$ cat src/rtl/ysyx_23060236_dcache_ctrl_if.sv
// Bundle of LSU request/response, cache-array and single-beat memory
// signals seen by the data-cache controller.
interface ysyx_23060236_dcache_ctrl_if;
   logic        req_valid;
   logic        req_ready;
   logic        req_wen;
   logic [31:0] req_addr;
   logic [31:0] req_wdata;
   logic [3:0]  req_wmask;
   logic        resp_valid;
   logic        resp_ready;
   logic [31:0] resp_rdata;
   logic [31:0] c_araddr;
   logic [31:0] c_rdata;
   logic        c_hit;
   logic [31:0] c_awaddr;
   logic [31:0] c_wdata;
   logic        c_wvalid;
   logic        c_dirty;
   logic        c_wdt;
   logic [25:0] c_reptag;
   logic [31:0] c_repdata;
   logic        mem_arvalid;
   logic        mem_arready;
   logic [31:0] mem_araddr;
   logic        mem_rvalid;
   logic        mem_rready;
   logic [31:0] mem_rdata;
   logic        mem_awvalid;
   logic        mem_awready;
   logic [31:0] mem_awaddr;
   logic        mem_wvalid;
   logic        mem_wready;
   logic [31:0] mem_wdata;
   logic [3:0]  mem_wstrb;
   logic        mem_bvalid;
   logic        mem_bready;

   modport master (
      input  req_valid, req_wen, req_addr, req_wdata, req_wmask,
      output req_ready,
      output resp_valid, resp_rdata,
      input  resp_ready,
      output c_araddr, c_awaddr, c_wdata, c_wvalid, c_dirty,
      input  c_rdata, c_hit, c_wdt, c_reptag, c_repdata,
      output mem_arvalid, mem_araddr, mem_rready,
      input  mem_arready, mem_rvalid, mem_rdata,
      output mem_awvalid, mem_awaddr, mem_wvalid, mem_wdata,
      output mem_wstrb, mem_bready,
      input  mem_awready, mem_wready, mem_bvalid
   );

   modport slave (
      output req_valid, req_wen, req_addr, req_wdata, req_wmask,
      input  req_ready,
      input  resp_valid, resp_rdata,
      output resp_ready,
      input  c_araddr, c_awaddr, c_wdata, c_wvalid, c_dirty,
      output c_rdata, c_hit, c_wdt, c_reptag, c_repdata,
      input  mem_arvalid, mem_araddr, mem_rready,
      output mem_arready, mem_rvalid, mem_rdata,
      input  mem_awvalid, mem_awaddr, mem_wvalid, mem_wdata,
      input  mem_wstrb, mem_bready,
      output mem_awready, mem_wready, mem_bvalid
   );
endinterface

$ cat src/rtl/ysyx_23060236_dcache_ctrl.sv
// Controller for a 16-line direct-mapped write-back data cache:
// lookup, write-allocate refill, dirty write-back and uncached bypass.
module ysyx_23060236_dcache_ctrl #(
   parameter logic [31:0] CACHE_BASE = 32'h8000_0000,
   parameter logic [31:0] CACHE_SIZE = 32'h0800_0000
) (
   input logic clock,
   input logic reset,
   ysyx_23060236_dcache_ctrl_if.master bus
);

   typedef enum logic [3:0] {
      IDLE, LOOKUP, MRD_AR, MRD_R, FILL,
      WB_AW, WB_B, UNC_AW, UNC_B, RESP
   } state_e;

   state_e      state_q, state_d;
   logic        wen_q, wen_d;
   logic [31:0] addr_q, addr_d;
   logic [31:0] wdata_q, wdata_d;
   logic [3:0]  wmask_q, wmask_d;
   logic [31:0] rdata_q, rdata_d;
   logic        cach_q, cach_d;
   logic        aw_done_q, aw_done_d;
   logic        w_done_q, w_done_d;

   logic [32:0] win_lo, win_hi, req_ext;
   logic        req_cach;
   logic        aw_ok, w_ok;

   function automatic logic [31:0] merge(
      input logic [31:0] old,
      input logic [31:0] wd,
      input logic [3:0]  m
   );
      logic [31:0] r;
      for (int i = 0; i < 4; i++)
         r[8*i +: 8] = m[i] ? wd[8*i +: 8] : old[8*i +: 8];
      return r;
   endfunction

   // Cacheable window check, 33-bit so base+size cannot wrap
   always_comb begin
      win_lo   = {1'b0, CACHE_BASE};
      win_hi   = {1'b0, CACHE_BASE} + {1'b0, CACHE_SIZE};
      req_ext  = {1'b0, bus.req_addr};
      req_cach = (req_ext >= win_lo) && (req_ext < win_hi);
   end

   // State and request registers
   always_ff @(posedge clock) begin
      if (reset) begin
         state_q   <= IDLE;
         wen_q     <= 1'b0;
         addr_q    <= '0;
         wdata_q   <= '0;
         wmask_q   <= '0;
         rdata_q   <= '0;
         cach_q    <= 1'b0;
         aw_done_q <= 1'b0;
         w_done_q  <= 1'b0;
      end else begin
         state_q   <= state_d;
         wen_q     <= wen_d;
         addr_q    <= addr_d;
         wdata_q   <= wdata_d;
         wmask_q   <= wmask_d;
         rdata_q   <= rdata_d;
         cach_q    <= cach_d;
         aw_done_q <= aw_done_d;
         w_done_q  <= w_done_d;
      end
   end

   // Next-state and output decode
   always_comb begin
      state_d   = state_q;
      wen_d     = wen_q;
      addr_d    = addr_q;
      wdata_d   = wdata_q;
      wmask_d   = wmask_q;
      rdata_d   = rdata_q;
      cach_d    = cach_q;
      aw_done_d = aw_done_q;
      w_done_d  = w_done_q;

      bus.req_ready   = 1'b0;
      bus.resp_valid  = 1'b0;
      bus.resp_rdata  = rdata_q;
      bus.c_araddr    = addr_q;
      bus.c_awaddr    = addr_q;
      bus.c_wdata     = rdata_q;
      bus.c_wvalid    = 1'b0;
      bus.c_dirty     = 1'b0;
      bus.mem_arvalid = 1'b0;
      bus.mem_araddr  = addr_q;
      bus.mem_rready  = 1'b0;
      bus.mem_awvalid = 1'b0;
      bus.mem_awaddr  = addr_q;
      bus.mem_wvalid  = 1'b0;
      bus.mem_wdata   = wdata_q;
      bus.mem_wstrb   = wmask_q;
      bus.mem_bready  = 1'b0;

      // AW and W retire independently; a channel is "ok" once its
      // handshake has happened now or in an earlier cycle.
      aw_ok = aw_done_q | bus.mem_awready;
      w_ok  = w_done_q | bus.mem_wready;

      unique case (state_q)
         IDLE: begin
            bus.req_ready = 1'b1;
            aw_done_d     = 1'b0;
            w_done_d      = 1'b0;
            if (bus.req_valid) begin
               wen_d   = bus.req_wen;
               addr_d  = bus.req_addr;
               wdata_d = bus.req_wdata;
               wmask_d = bus.req_wmask;
               cach_d  = req_cach;
               if (req_cach)
                  state_d = LOOKUP;
               else if (bus.req_wen)
                  state_d = UNC_AW;
               else
                  state_d = MRD_AR;
            end
         end
         LOOKUP: begin
            if (bus.c_hit) begin
               if (wen_q) begin
                  bus.c_wvalid = 1'b1;
                  bus.c_wdata  = merge(bus.c_rdata, wdata_q, wmask_q);
                  bus.c_dirty  = 1'b1;
               end else begin
                  rdata_d = bus.c_rdata;
               end
               state_d = RESP;
            end else begin
               state_d = MRD_AR;
            end
         end
         MRD_AR: begin
            bus.mem_arvalid = 1'b1;
            if (bus.mem_arready)
               state_d = MRD_R;
         end
         MRD_R: begin
            bus.mem_rready = 1'b1;
            if (bus.mem_rvalid) begin
               rdata_d = bus.mem_rdata;
               state_d = cach_q ? FILL : RESP;
            end
         end
         FILL: begin
            bus.c_wvalid = 1'b1;
            bus.c_wdata  = wen_q ? merge(rdata_q, wdata_q, wmask_q)
                                 : rdata_q;
            bus.c_dirty  = wen_q;
            // c_wdt still reflects the pre-write victim this cycle
            state_d = bus.c_wdt ? WB_AW : RESP;
         end
         WB_AW, UNC_AW: begin
            bus.mem_awvalid = ~aw_done_q;
            bus.mem_wvalid  = ~w_done_q;
            if (state_q == WB_AW) begin
               bus.mem_awaddr = {bus.c_reptag, addr_q[5:2], 2'b00};
               bus.mem_wdata  = bus.c_repdata;
               bus.mem_wstrb  = 4'hF;
            end
            aw_done_d = aw_ok;
            w_done_d  = w_ok;
            if (aw_ok && w_ok) begin
               aw_done_d = 1'b0;
               w_done_d  = 1'b0;
               state_d   = (state_q == WB_AW) ? WB_B : UNC_B;
            end
         end
         WB_B, UNC_B: begin
            bus.mem_bready = 1'b1;
            if (bus.mem_bvalid)
               state_d = RESP;
         end
         RESP: begin
            bus.resp_valid = 1'b1;
            if (bus.resp_ready)
               state_d = IDLE;
         end
         default: state_d = IDLE;
      endcase
   end

endmodule

$ cat src/flat_wrapper.sv
// flat-port wrapper written by rule: the top's interface ports become plain ports
module ysyx_23060236_dcache_ctrl_flat 
#(
   parameter logic [31:0] CACHE_BASE = 32'h8000_0000,
   parameter logic [31:0] CACHE_SIZE = 32'h0800_0000
)
  (clock, reset, bus_req_valid, bus_req_wen, bus_req_addr, bus_req_wdata, bus_req_wmask, bus_req_ready, bus_resp_valid, bus_resp_rdata, bus_resp_ready, bus_c_araddr, bus_c_awaddr, bus_c_wdata, bus_c_wvalid, bus_c_dirty, bus_c_rdata, bus_c_hit, bus_c_wdt, bus_c_reptag, bus_c_repdata, bus_mem_arvalid, bus_mem_araddr, bus_mem_rready, bus_mem_arready, bus_mem_rvalid, bus_mem_rdata, bus_mem_awvalid, bus_mem_awaddr, bus_mem_wvalid, bus_mem_wdata, bus_mem_wstrb, bus_mem_bready, bus_mem_awready, bus_mem_wready, bus_mem_bvalid);
  ysyx_23060236_dcache_ctrl_if bus_i ();
  input logic clock;
  input logic reset;
  input wire logic [$bits(bus_i.req_valid)-1:0] bus_req_valid;
  input wire logic [$bits(bus_i.req_wen)-1:0] bus_req_wen;
  input wire logic [$bits(bus_i.req_addr)-1:0] bus_req_addr;
  input wire logic [$bits(bus_i.req_wdata)-1:0] bus_req_wdata;
  input wire logic [$bits(bus_i.req_wmask)-1:0] bus_req_wmask;
  output wire logic [$bits(bus_i.req_ready)-1:0] bus_req_ready;
  output wire logic [$bits(bus_i.resp_valid)-1:0] bus_resp_valid;
  output wire logic [$bits(bus_i.resp_rdata)-1:0] bus_resp_rdata;
  input wire logic [$bits(bus_i.resp_ready)-1:0] bus_resp_ready;
  output wire logic [$bits(bus_i.c_araddr)-1:0] bus_c_araddr;
  output wire logic [$bits(bus_i.c_awaddr)-1:0] bus_c_awaddr;
  output wire logic [$bits(bus_i.c_wdata)-1:0] bus_c_wdata;
  output wire logic [$bits(bus_i.c_wvalid)-1:0] bus_c_wvalid;
  output wire logic [$bits(bus_i.c_dirty)-1:0] bus_c_dirty;
  input wire logic [$bits(bus_i.c_rdata)-1:0] bus_c_rdata;
  input wire logic [$bits(bus_i.c_hit)-1:0] bus_c_hit;
  input wire logic [$bits(bus_i.c_wdt)-1:0] bus_c_wdt;
  input wire logic [$bits(bus_i.c_reptag)-1:0] bus_c_reptag;
  input wire logic [$bits(bus_i.c_repdata)-1:0] bus_c_repdata;
  output wire logic [$bits(bus_i.mem_arvalid)-1:0] bus_mem_arvalid;
  output wire logic [$bits(bus_i.mem_araddr)-1:0] bus_mem_araddr;
  output wire logic [$bits(bus_i.mem_rready)-1:0] bus_mem_rready;
  input wire logic [$bits(bus_i.mem_arready)-1:0] bus_mem_arready;
  input wire logic [$bits(bus_i.mem_rvalid)-1:0] bus_mem_rvalid;
  input wire logic [$bits(bus_i.mem_rdata)-1:0] bus_mem_rdata;
  output wire logic [$bits(bus_i.mem_awvalid)-1:0] bus_mem_awvalid;
  output wire logic [$bits(bus_i.mem_awaddr)-1:0] bus_mem_awaddr;
  output wire logic [$bits(bus_i.mem_wvalid)-1:0] bus_mem_wvalid;
  output wire logic [$bits(bus_i.mem_wdata)-1:0] bus_mem_wdata;
  output wire logic [$bits(bus_i.mem_wstrb)-1:0] bus_mem_wstrb;
  output wire logic [$bits(bus_i.mem_bready)-1:0] bus_mem_bready;
  input wire logic [$bits(bus_i.mem_awready)-1:0] bus_mem_awready;
  input wire logic [$bits(bus_i.mem_wready)-1:0] bus_mem_wready;
  input wire logic [$bits(bus_i.mem_bvalid)-1:0] bus_mem_bvalid;
  assign bus_i.req_valid = bus_req_valid;
  assign bus_i.req_wen = bus_req_wen;
  assign bus_i.req_addr = bus_req_addr;
  assign bus_i.req_wdata = bus_req_wdata;
  assign bus_i.req_wmask = bus_req_wmask;
  assign bus_req_ready = bus_i.req_ready;
  assign bus_resp_valid = bus_i.resp_valid;
  assign bus_resp_rdata = bus_i.resp_rdata;
  assign bus_i.resp_ready = bus_resp_ready;
  assign bus_c_araddr = bus_i.c_araddr;
  assign bus_c_awaddr = bus_i.c_awaddr;
  assign bus_c_wdata = bus_i.c_wdata;
  assign bus_c_wvalid = bus_i.c_wvalid;
  assign bus_c_dirty = bus_i.c_dirty;
  assign bus_i.c_rdata = bus_c_rdata;
  assign bus_i.c_hit = bus_c_hit;
  assign bus_i.c_wdt = bus_c_wdt;
  assign bus_i.c_reptag = bus_c_reptag;
  assign bus_i.c_repdata = bus_c_repdata;
  assign bus_mem_arvalid = bus_i.mem_arvalid;
  assign bus_mem_araddr = bus_i.mem_araddr;
  assign bus_mem_rready = bus_i.mem_rready;
  assign bus_i.mem_arready = bus_mem_arready;
  assign bus_i.mem_rvalid = bus_mem_rvalid;
  assign bus_i.mem_rdata = bus_mem_rdata;
  assign bus_mem_awvalid = bus_i.mem_awvalid;
  assign bus_mem_awaddr = bus_i.mem_awaddr;
  assign bus_mem_wvalid = bus_i.mem_wvalid;
  assign bus_mem_wdata = bus_i.mem_wdata;
  assign bus_mem_wstrb = bus_i.mem_wstrb;
  assign bus_mem_bready = bus_i.mem_bready;
  assign bus_i.mem_awready = bus_mem_awready;
  assign bus_i.mem_wready = bus_mem_wready;
  assign bus_i.mem_bvalid = bus_mem_bvalid;
  ysyx_23060236_dcache_ctrl #(.CACHE_BASE(CACHE_BASE), .CACHE_SIZE(CACHE_SIZE)) u_core (.clock(clock), .reset(reset), .bus(bus_i));
endmodule
$ cat config.mk
export PLATFORM = ihp-sg13g2
export DESIGN_NAME = ysyx_23060236_dcache_ctrl_flat
export DESIGN_NICKNAME = d
export VERILOG_FILES = /design/src/rtl/ysyx_23060236_dcache_ctrl_if.sv /design/src/rtl/ysyx_23060236_dcache_ctrl.sv /design/src/flat_wrapper.sv
export SDC_FILE = /design/constraint.sdc
export NUM_CORES = 1
export LEC_CHECK = 0
export BUFFER_PORTS_ARGS = -buffer_cell sg13g2_buf_2
export CAP_MARGIN = 15
export CELL_PAD_IN_SITES_DETAIL_PLACEMENT = 0
export CELL_PAD_IN_SITES_GLOBAL_PLACEMENT = 1
export CORE_MARGIN = 20
export CORE_UTILIZATION = 39
export DETAILED_ROUTE_END_ITERATION = 8
export PLACE_DENSITY = 0.86
export SLEW_MARGIN = 20
export SYNTH_ARGS = -nofsm -noshare
export SYNTH_HDL_FRONTEND = slang
export SYNTH_SLANG_ARGS = --single-unit
$ cat constraint.sdc
create_clock -name clock -period 1.62 [get_ports clock]
set_input_delay 0.162 -clock clock [delete_from_list [all_inputs] [get_ports clock]]
set_output_delay 0.162 -clock clock [all_outputs]
set_load 0.05 [all_outputs]
* Word level (Yosys, flattened, before mapping) *
Index checks and enable logic that the tools add are counted.
Widths: inputs -> output; s select.

word-level totals
  bits in registers = 108
  latch bits = 0
  memory bits (writable) = 0
  ROM bits = 0
  bits of input ports = 202
  output and inout port bits = 237
  logic and storage cells = 92
  memories kept = 0

operators by class
  add/sub/neg operators = 0
  multiply operators = 0
  div/mod/pow operators = 0
  $lt $le $gt $ge = 2
  eq/ne operators = 17
  shift operators = 0
  muxes and demuxes = 50
  bitwise operators = 4
  reductions and logical operators = 10

operators by type and width
  operator              count
  $mux 32               10
  $pmux 32 s2           2
  $mux 8                8
  $mux 4                13
  $ge 32x32->1 const B  1
  $lt 32x32->1 const B  1
  $pmux 4 s8            1
  $eq 4x3->1 const B    4
  $ne 2x2->1 const B    7
  $mux 1                11
  $eq 4x2->1 const B    2
  $eq 4x4->1 const B    2
  $pmux 1 s2            4
  $reduce_and 6->1      1
  $eq 4x1->1 const B    1
  $logic_not 4->1       1
  $reduce_and 4->1      1
  $reduce_bool 2->1     2
  $reduce_or 2->1       2
  $mux 3                1
  $logic_and 1x1->1     2
  $ne 2x1->1 const B    1
  $not 1->1             2
  $or 1x1->1            2
  $reduce_and 2->1      1

* Logic depth before layout (Yosys ltp) *
Gate-level depths: netlist of run 1.

  depth after elaboration = 5
  gate-level depth with buffers = 9

* Least setup slack after synthesis of run 1 *
Ideal clock, no wire load.

  kind = reg-to-output
  from = register u_core.state_q[0]
  to = output bus_c_wdata[14]
  arrival time = 1322 ps
  data required time = 1458 ps
  slack = 136 ps
  cell stages (with the launch flop) = 8
  cells stage by stage = dfrbpq_1 -> buf_8 -> nor2b_2 -> nand4_1 -> buf_4 -> and2_1 -> buf_4 -> a221oi_1

between the ends
  longest elaborated chain between the ends = 2

ends and longest elaborated chain
  element                                   RTL line                          RTL
  from (decl)                               ysyx_23060236_dcache_ctrl.sv:17   state_e state_q, state_d;
  from (signal assigned)                    ysyx_23060236_dcache_ctrl.sv:63   state_q <= state_d;
  $eq 4x3->1 or $eq 4x1->1 (tied branches)  ysyx_23060236_dcache_ctrl.sv:110  unique case (state_q)
  $pmux 32 s2 *                             ysyx_23060236_dcache_ctrl.sv:110
  to (decl)                                 flat_wrapper.sv:22                output wire logic [$bits(bus_i.c_wdata)-1:0] bus_c_wdata;

Every way passes the cells marked *; elsewhere a longest branch is shown, timed or not.

* Worst setup path after layout of run 1 *
  from = register u_core.state_q[0]
  to = output bus_c_wdata[13]

The elaborated chain is that of the path after synthesis.

==> results of run 1 <==
==> layout by cell type, fill, tap and decap left out <==
cell type,n
a21oi_1,9
a21oi_2,71
a221oi_1,2
a22oi_1,34
and2_1,3
and2_2,5
and4_2,2
buf_1,71
buf_16,16
buf_2,399
buf_4,68
buf_8,14
dfrbpq_1,104
dfrbpq_2,4
dlygate4sd3_1,9
inv_1,13
inv_4,1
mux2_1,96
nand2_1,99
nand2_2,72
nand2b_1,5
nand3_1,12
nand3b_1,4
nand4_1,4
nor2_1,74
nor2_2,7
nor2b_1,24
nor2b_2,5
nor3_1,26
nor3_2,14
nor4_1,4
nor4_2,1
o21ai_1,28
or2_1,5
or3_1,2
tiehi,108
==> logic make-up after synthesis <==
| family | after synthesis |
|---|---|
| AOI/OAI and AO/OA | 144 |
| buffers and inverters | 153 |
| DFF | 108 |
| muxes | 96 |
| other | 1 |
| and+or+nand+nor | 368 |
==> stage by stage <==
| stage | std cells | instance area, um2 | setup slack [ns] |
|---|---|---|---|
| 2_1_floorplan | 977 | 15000 | 0.136 |
| 3_3_place_gp | 1372 | 17800 | 0.134 |
| 3_5_place_dp | 1372 | 17800 | 0.123 |
| 4_1_cts | 1398 | 18700 | 0.00291 |
| 5_1_grt | 1415 | 19400 | -0.0505 |
| 6_report | 1415 | 19400 | 0.0286 |
==> report_power, final <==
group          internal (mW)  total [mW]  switching, mW
registers               4.55        5.01          0.465
logic                   2.55        7.40           4.85
clock network           1.49        2.28          0.789
total                   8.58        14.7           6.10
==> layout make-up <==
| class | instances | area share (%) |
|---|---|---|
| Inverter | 10 | 0.309 |
| Multi-Input combinational cell | 608 | 35.5 |
| Clock buffer | 17 | 3.87 |
| Timing Repair Buffer | 560 | 28.8 |
| Clock inverter | 4 | 0.112 |
| Sequential cell | 108 | 27.4 |
| Tie cell | 108 | 4.05 |
==> timing repair <==
action,CTS,global route
endpoints found under the setup margin,78,67
setup buffers,5,8
hold endpoints to repair,0,9
hold buffers,0,9
pin swaps,6,12
gates resized for setup,32,78
==> worst paths after layout <==
check	start	to	slack, ns	cells past startpoint
worst min-delay path	bus_req_wdata[2]	u_core.wdata_q[2]	0.03	3
worst min register to register	u_core.cach_q	u_core.cach_q	0.31	2
worst max register to register	u_core.state_q[0]	u_core.wdata_q[20]	0.13	8
worst max-delay path	u_core.state_q[0]	bus_c_wdata[13]	0.03	6
==> metal layers <==
layer | wire, um | share of wire (%) | vias up
Metal1 | - | - | 3919
Metal2 | 21300 | 50 | 3362
Metal3 | 20400 | 48 | 109
Metal4 | 633 | 1.5 | 0
Metal5 | 0 | 0 | -
==> sequential cells by signal, indices dropped and copies added, names as in the netlist <==
name and count:
u_core.bus.c_araddr 32, u_core.w_done_q 1, u_core.aw_done_q 1, u_core.wdata_q 32, u_core.cach_q 1, u_core.state_q 4
u_core.bus.resp_rdata 32, u_core.wmask_q 4, u_core.wen_q 1
==> worst min-delay path, delay by kind of cell <==
| family | cells | cell delay, ns |
|---|---|---|
| buffers and inverters | 1 | 0.06 |
| AOI/OAI and AO/OA | 1 | 0.04 |
| and+or+nand+nor | 1 | 0.03 |
==> impl_metrics.yaml, run 1 <==
detailed_routing:
  via_per_inst: 5.22
  drt-initial-drc-count: 385
  drt-wirelength-per-cell_um: 29.9
  dr.pass1.iters: 4
  via_count: 7390
  wirelength_um: 42400
  drc: 0
  antenna_left: 0
grt:
  antenna_found_initial: 0
  use_metal3_pct: 17.7
  grt.total_usage_pct: 10.2
  grt_util_metal4_pct: 0
  grt_pass1_wl_um: 60800
  use_metal2_pct: 23.6
  grt-busiest-layer: "Metal2"
  gr-total-overflow: 0
  grt_max_degree: 17
  first_global_vias: 7944
synthesis:
  yosys.area_share.simple_pct: 23.5
  yosysSeqAreaShare_pct: 37.3
  synthMuxAreaShare_pct: 12.3
  synth_comb_area_leader: "simple AND/OR/NAND/NOR gates"
  avgSynthCellArea_um2: 16.3
  synth_area_um2: 14200
  yosys-top-cells-area: "dfrbpq_1, mux2_1, a21oi_2, nand2_2, nand2_1"
  yosysTopAreaCell: "dfrbpq_1"
  synth_compound_area_share_pct: 12.4
  yosysUniqueCellTypes: 34
  yosys_warnings: 1
  synth_flop_cell: "dfrbpq_1"
  netlist.area_leader.share_pct: 37.3
  synthTopCellsByCount: "dfrbpq_1, nand2_1, mux2_1"
  yosysMostFrequentCell: "dfrbpq_1"
  synth_xor_area_share_pct: 0
  synth_seq_cells: 108
  synth_cells: 870
floorplanning:
  nWellTaps: 0
  start_util_pct: 40.2
  die-height_um: 231
  die_w_um: 231
  io_pins: 439
  row_count: 49
  coreArea_um2: 35300
  dieArea_um2: 53200
layout:
  nFillCells: 2039
  final_nets: 1615
  syn2layout_area_growth_pct: 36.4
  ff_latch_area_um2: 5300
  drive_above_1_share_pct: 48.0
  insertedDiodeCount: 0
  multi_input_comb_area_um2: 6870
  fin_util_pct: 54.8
worst_setup_path:
  crit_type: "reg -> out"
  critical_path.cell_chain: "nor2b_2 > and4_2 > buf_8 > a22oi_1 > o21ai_1 > buf_4"
  cp.required_ns: 1.46
  cp_max_fo: 6
  crit_arrival_ns: 1.43
  startpoint_type: "register"
  cpPeakStageDelay_ns: 0.27
  worstPathBufferInverterCount: 2
  critPathSlowestCell: "and4_2"
  cpLargestDelayFamily: "simple AND/OR/NAND/NOR gates"
  crit_path_end_kind: "output port"
clock_tree:
  cts_sinks: 108
  tritoncts: "done"
  clk_pin_slew_ns: 0.03
  cts_buffers: 17
  cts_root_buf: "buf_8"
  clk_latency_ns: 0.30
  htreeDepth: 4
  cts.path.max_buffers: 2
timing:
  skew_ns: 0.00418
  slew_headroom_pct: 87.4
  finalCriticalPeriod_ns: 1.59
  final.period_utilization_pct: 98.2
  hold_viol: 0
  drv_fanout: 1
  fin_setup_tns_ns: 0
  drv_slew: 0
  rsz0062_at_grt: "yes"
  fin_hold_ws_ns: 0.0276
  fmax_mhz: 628
  setup_violations: 0
  worstMarginPinSlew_ns: 0.316
status:
  run_status: "complete, but fails checks"
  violations: "max-fanout violations"
power:
  p_per_area_nw_per_um2: 759
  ir_drop_v: 0.00824
  p_total_mw: 14.7
  cellLeakagePower_nw: 1130
placed_design:
  dp_hpwl_um: 35800
  routabilityCongestion: 0.643
  port_buffers: 438
min_path:
  hold_class: "in -> reg"
flow_run:
  max-cap-violations: 0
(Power assumes the default switching activity.)
==> run 2, diff against run 1 <==
Settings changed: CORE_ASPECT_RATIO from default to 1.4.
==> run 2 against run 1 <==
Highest routed layer unchanged. Register-to-register slack improved by 0.12 ns. Worst setup slack improved by 0.021 ns. The flow still finishes with violations (max-fanout violations). Combinational power rose by 2%. Critical endpoint is now bus_c_wdata[19]. Largest power group unchanged. Sequential cell count did not move.
==> impl_metrics.yaml, run 2 (synthesis gave the netlist of run 1 again) <==
timing:
  finalCriticalPeriod_ns: 1.57
  layout_setup_ws_ns: 0.0501
  drv_fanout: 1
  slew_headroom_pct: 87.7
  fmax_mhz: 637
  hold_viol: 0
  fin_setup_tns_ns: 0
  drv_slew: 0
  worstMarginPinSlew_ns: 0.310
  skew_ns: 0.00397
  rsz0062_at_grt: "yes"
  final.period_utilization_pct: 96.9
  setup_violations: 0
grt:
  grt_pass1_wl_um: 59200
  first_global_vias: 7798
  grt.total_usage_pct: 10.1
  gr-total-overflow: 0
  grt_max_degree: 17
  antenna_found_initial: 0
power:
  p_switching_mw: 6.11
  p_per_area_nw_per_um2: 746
  p_total_mw: 14.8
  internal_power_mw: 8.71
  sw_frac_of_total_pct: 41.2
  power_frac_comb_pct: 51.0
  seq_power_share_pct: 33.7
  cellLeakagePower_nw: 1100
  pwr-share-clk_pct: 15.3
  ir_drop_v: 0.0283
clock_tree:
  cts_root_buf: "buf_8"
  clk_latency_ns: 0.30
  htreeDepth: 4
  cts.path.max_buffers: 2
  cts_sinks: 108
  clk_pin_slew_ns: 0.03
  tritoncts: "done"
  cts_buffers: 17
worst_setup_path:
  timing.rr.end: "u_core.wdata_q[17]"
  r2r-start: "u_core.state_q[0]"
  reg2reg_depth: 8
  startpoint_type: "register"
  crit_arrival_ns: 1.41
  cp_max_fo: 8
  crit_path_end_kind: "output port"
  crit_type: "reg -> out"
  reg2reg_setup_slack_ns: 0.25
  cp.required_ns: 1.46
layout:
  final_cell_area_um2: 19900
  mostFrequentLayoutCells: "buf_2, tiehi, dfrbpq_1, nand2_1, mux2_1"
  ff_latch_area_um2: 5300
  drive_above_1_share_pct: 47.4
  final_nets: 1644
  nFillCells: 1998
  syn2layout_area_growth_pct: 40.0
  insertedDiodeCount: 0
  layout_commonest_cell: "buf_2"
  multi_input_comb_area_um2: 6890
floorplanning:
  start_util_pct: 40.2
  die_w_um: 201
  row_count: 58
  die-height_um: 266
  dieArea_um2: 53500
  io_pins: 439
  coreArea_um2: 35300
  nWellTaps: 0
min_path:
  hold_class: "in -> reg"
  hold_path_end: "u_core.wdata_q[23]"
  min_from: "bus_req_wdata[23]"
  min_path_cells: 3
detailed_routing:
  via_count: 7524
  drc: 0
  dr.pass1.iters: 4
  antenna_left: 0
  wirelength_um: 42800
  drt-initial-drc-count: 304
  via_per_inst: 5.21
  drt-wirelength-per-cell_um: 29.6
placed_design:
  port_buffers: 438
  dp_hpwl_um: 35800
  routabilityCongestion: 0.626
  place_ws_ns: 0.0347
  placed_area_um2: 17800
status:
  violations: "max-fanout violations"
  run_status: "complete, but fails checks"
flow_run:
  max-cap-violations: 0
==> run 2: final cells by class <==
type | instances | area share [%]
Clock buffer | 17 | 3.77
Tie cell | 108 | 3.95
Timing Repair Buffer | 589 | 30.5
Clock inverter | 4 | 0.110
Multi-Input combinational cell | 608 | 34.7
Sequential cell | 108 | 26.7
Inverter | 10 | 0.301
==> run 2: worst max-delay path by stage <==
stage | slack, ns | from | cells after the start | end
floorplan | 0.14 | u_core.state_q[0] | 7 | bus_c_wdata[14]
finish | 0.05 | u_core.state_q[2] | 9 | bus_c_wdata[19]
detailed placement | 0.03 | u_core.state_q[0] | 6 | bus_c_wdata[24]
global route | -0.06 | u_core.state_q[2] | 9 | bus_c_wdata[19]
CTS | 0.0005 | u_core.state_q[3] | 9 | bus_c_wdata[15]
global placement | 0.06 | u_core.state_q[0] | 6 | bus_c_wdata[26]
==> run 2: metal layers <==
metal | vias to the layer above | global-route usage (%) | routed length [um]
Metal2 | 3450 | 25.3 | 23200
Metal4 | 0 | 0.198 | 765
Metal5 | - | 0 | 0
Metal3 | 95 | 15.8 | 18800
Metal1 | 3979 | - | -
==> run 2: critical path: stages (launching register included) <==
cell      delay [ns]
dfrbpq_2        0.20
buf_2           0.08
nor2b_2         0.06
mux2_1          0.13
nand3_1         0.09
buf_4           0.11
buf_8           0.09
o21ai_1         0.09
nand3_1         0.12
buf_8           0.12
==> run 2: power by group through the flow <==
stage,Sequential (mW),Clock (mW),Combinational [mW]
2_1_floorplan,5.48,0,5.43
3_3_place_gp,5.01,0,7.07
3_5_place_dp,5.03,0,7.12
4_1_cts,5.00,2.32,7.26
5_1_grt,5.07,2.41,7.99
6_report,4.99,2.27,7.55
==> run 2: stage by stage <==
step | util, % | hold slack [ns] | instances
floorplan | - | 0.261 | 977
global placement | 50.5 | 0.298 | 1373
detailed placement | 50.5 | 0.309 | 1373
CTS | 53.9 | 0.000608 | 1411
global route | 56.4 | 0.000536 | 1444
finish | 56.4 | 0.0265 | 1444
==> run 2: what timing repair did <==
action | in CTS | in global routing
endpoints found under the hold margin | 11 | 20
endpoints found under the setup margin | 63 | 82
hold buffers | 11 | 20
setup buffers | 6 | 13
resized for setup | 36 | 79
pin swaps | 2 | 23
==> run 3, diff against run 2 <==
Settings changed: CELL_PAD_IN_SITES_DETAIL_PLACEMENT 0 to 1, CELL_PAD_IN_SITES_GLOBAL_PLACEMENT 1 to 2, CORE_ASPECT_RATIO 1.4 to default, CORE_UTILIZATION 39 to 31, PLACE_DENSITY 0.86 to 0.85.
==> run 3 against run 2 <==
The flow finishes with violations (max-fanout violations, negative setup slack). Combinational power rose by 0.9%. Worst setup slack got worse by 0.052 ns. Register-to-register slack got worse by 0.14 ns. Sequential cell count unchanged.
==> impl_metrics.yaml, run 3 (synthesis gave the netlist of run 1 again) <==
clock_tree:
  htreeDepth: 4
  clk_latency_ns: 0.30
  cts_buffers: 17
  cts_root_buf: "buf_8"
  tritoncts: "done"
  clk_pin_slew_ns: 0.03
  cts.path.max_buffers: 2
  cts_sinks: 108
min_path:
  hold_path_end: "u_core.bus.c_araddr[6]"
  min_path_cells: 3
  min_from: "bus_req_addr[6]"
  hold_class: "in -> reg"
floorplanning:
  die-height_um: 254
  nWellTaps: 0
  die_w_um: 254
  dieArea_um2: 64500
  io_pins: 439
  start_util_pct: 32.0
  coreArea_um2: 44400
  row_count: 55
worst_setup_path:
  crit_path_end_kind: "output port"
  cpPeakStageDelay_ns: 0.23
  r2r-start: "u_core.state_q[1]"
  critPathSlowestCell: "dfrbpq_2"
  reg2reg_depth: 9
  timing.rr.end: "u_core.bus.resp_rdata[18]"
  startpoint_type: "register"
  critical_path.cell_chain: "mux2_1 > nand3_1 > buf_4 > buf_4 > nor3_1 > a221oi_1 > buf_4"
  cp_common_cell: "buf_4"
  cp_max_fo: 8
  crit_arrival_ns: 1.46
  cp.required_ns: 1.46
  reg2reg_setup_slack_ns: 0.11
  crit_type: "reg -> out"
grt:
  gr-total-overflow: 0
  grt_util_metal4_pct: 0
  first_global_vias: 8252
  grt-busiest-layer: "Metal2"
  use_metal2_pct: 21.8
  grt.total_usage_pct: 9.34
  antenna_found_initial: 0
  grt_max_degree: 17
  grt_pass1_wl_um: 67100
  use_metal3_pct: 16.1
placed_design:
  dp_hpwl_um: 39900
  port_buffers: 438
  dp_cells: 1371
  routabilityCongestion: 0.638
  place_ws_ns: 0.00943
timing:
  hold_viol: 0
  layout_setup_ws_ns: -0.00211
  fin_setup_tns_ns: -0.00211
  fmax_mhz: 616
  final.period_utilization_pct: 100
  slew_headroom_pct: 89.8
  finalCriticalPeriod_ns: 1.62
  worstMarginPinSlew_ns: 0.256
  drv_slew: 0
  rsz0062_at_grt: "yes"
  drv_fanout: 1
  setup_violations: 1
  skew_ns: 0.00452
  fin_hold_ws_ns: 0.0270
layout:
  layout_commonest_cell: "buf_2"
  mostFrequentLayoutCells: "buf_2, tiehi, dfrbpq_1, mux2_1, nand2_1"
  fin_cells: 1426
  drive_above_1_share_pct: 49.1
  fin_util_pct: 44.4
  insertedDiodeCount: 0
  syn2layout_area_growth_pct: 39.0
  final_nets: 1626
detailed_routing:
  drt-wirelength-per-cell_um: 33.2
  dr.pass1.iters: 6
  antenna_left: 0
  via_per_inst: 5.20
  wirelength_um: 47300
  drt-initial-drc-count: 247
  via_count: 7420
  drc: 0
power:
  cellLeakagePower_nw: 1560
  p_per_area_nw_per_um2: 758
  ir_drop_v: 0.0119
status:
  violations: "max-fanout violations, negative setup slack"
  run_status: "complete, but fails checks"
flow_run:
  max-cap-violations: 0
[run 3: area by class of cell]
class	count	area, um2
fillers	3155	24700
multi-input cells	608	6890
repair buffers	571	5920
flip-flops and latches	108	5300
tie cells	108	784
clock buffers	17	749
inverters	10	67.1
clock inverters	4	21.8
[run 3: metal layers]
layer / up-vias / part of all wire [%] / wire length (um)
Metal1: 3944 / - / -
Metal2: 3425 / 52 / 24400
Metal3: 49 / 48 / 22600
Metal4: 2 / 0.58 / 276
Metal5: - / 0.015 / 7
[run 3: power by group]
group | total, mW | internal, mW | switching, mW
logic | 7.62 | 2.68 | 4.94
clock network | 2.31 | 1.49 | 0.823
registers | 5.03 | 4.54 | 0.485
[run 3: repair_timing]
| item | CTS | global route |
|---|---|---|
| pin swaps | 7 | 30 |
| setup endpoints to repair | 90 | 92 |
| hold buffers | 6 | 10 |
| resized for setup | 42 | 87 |
| setup buffers | 6 | 12 |
| hold endpoints to repair | 6 | 10 |
[run 3: metrics by stage]
step / area [um2] / power [mW]
floorplan: 15000 / 10.9
global placement: 17800 / 12.2
detailed placement: 17800 / 12.3
CTS: 18900 / 14.8
global route: 19700 / 15.7
finish: 19700 / 15.0
[run 3: how the worst max path moves through the flow]
stage / endpoint / startpoint / slack, ns
after global routing: bus_c_wdata[8] / u_core.state_q[0] / -0.10
after global placement: u_core.bus.resp_rdata[3] / u_core.state_q[1] / 0.01
after CTS: bus_c_wdata[8] / u_core.state_q[3] / 0.005
after floorplan: bus_c_wdata[14] / u_core.state_q[0] / 0.14
final: bus_c_wdata[8] / u_core.state_q[0] / -0.002
after detailed placement: u_core.bus.resp_rdata[3] / u_core.state_q[1] / 0.009
[run 3: critical path: cells and delay by family (launching register included)]
family	cells	cell delay, ns
AO/OA/AOI/OAI	1	0.15
buffers and inverters	3	0.46
flip-flops	1	0.23
multiplexers	1	0.20
AND/OR/NAND/NOR	2	0.12
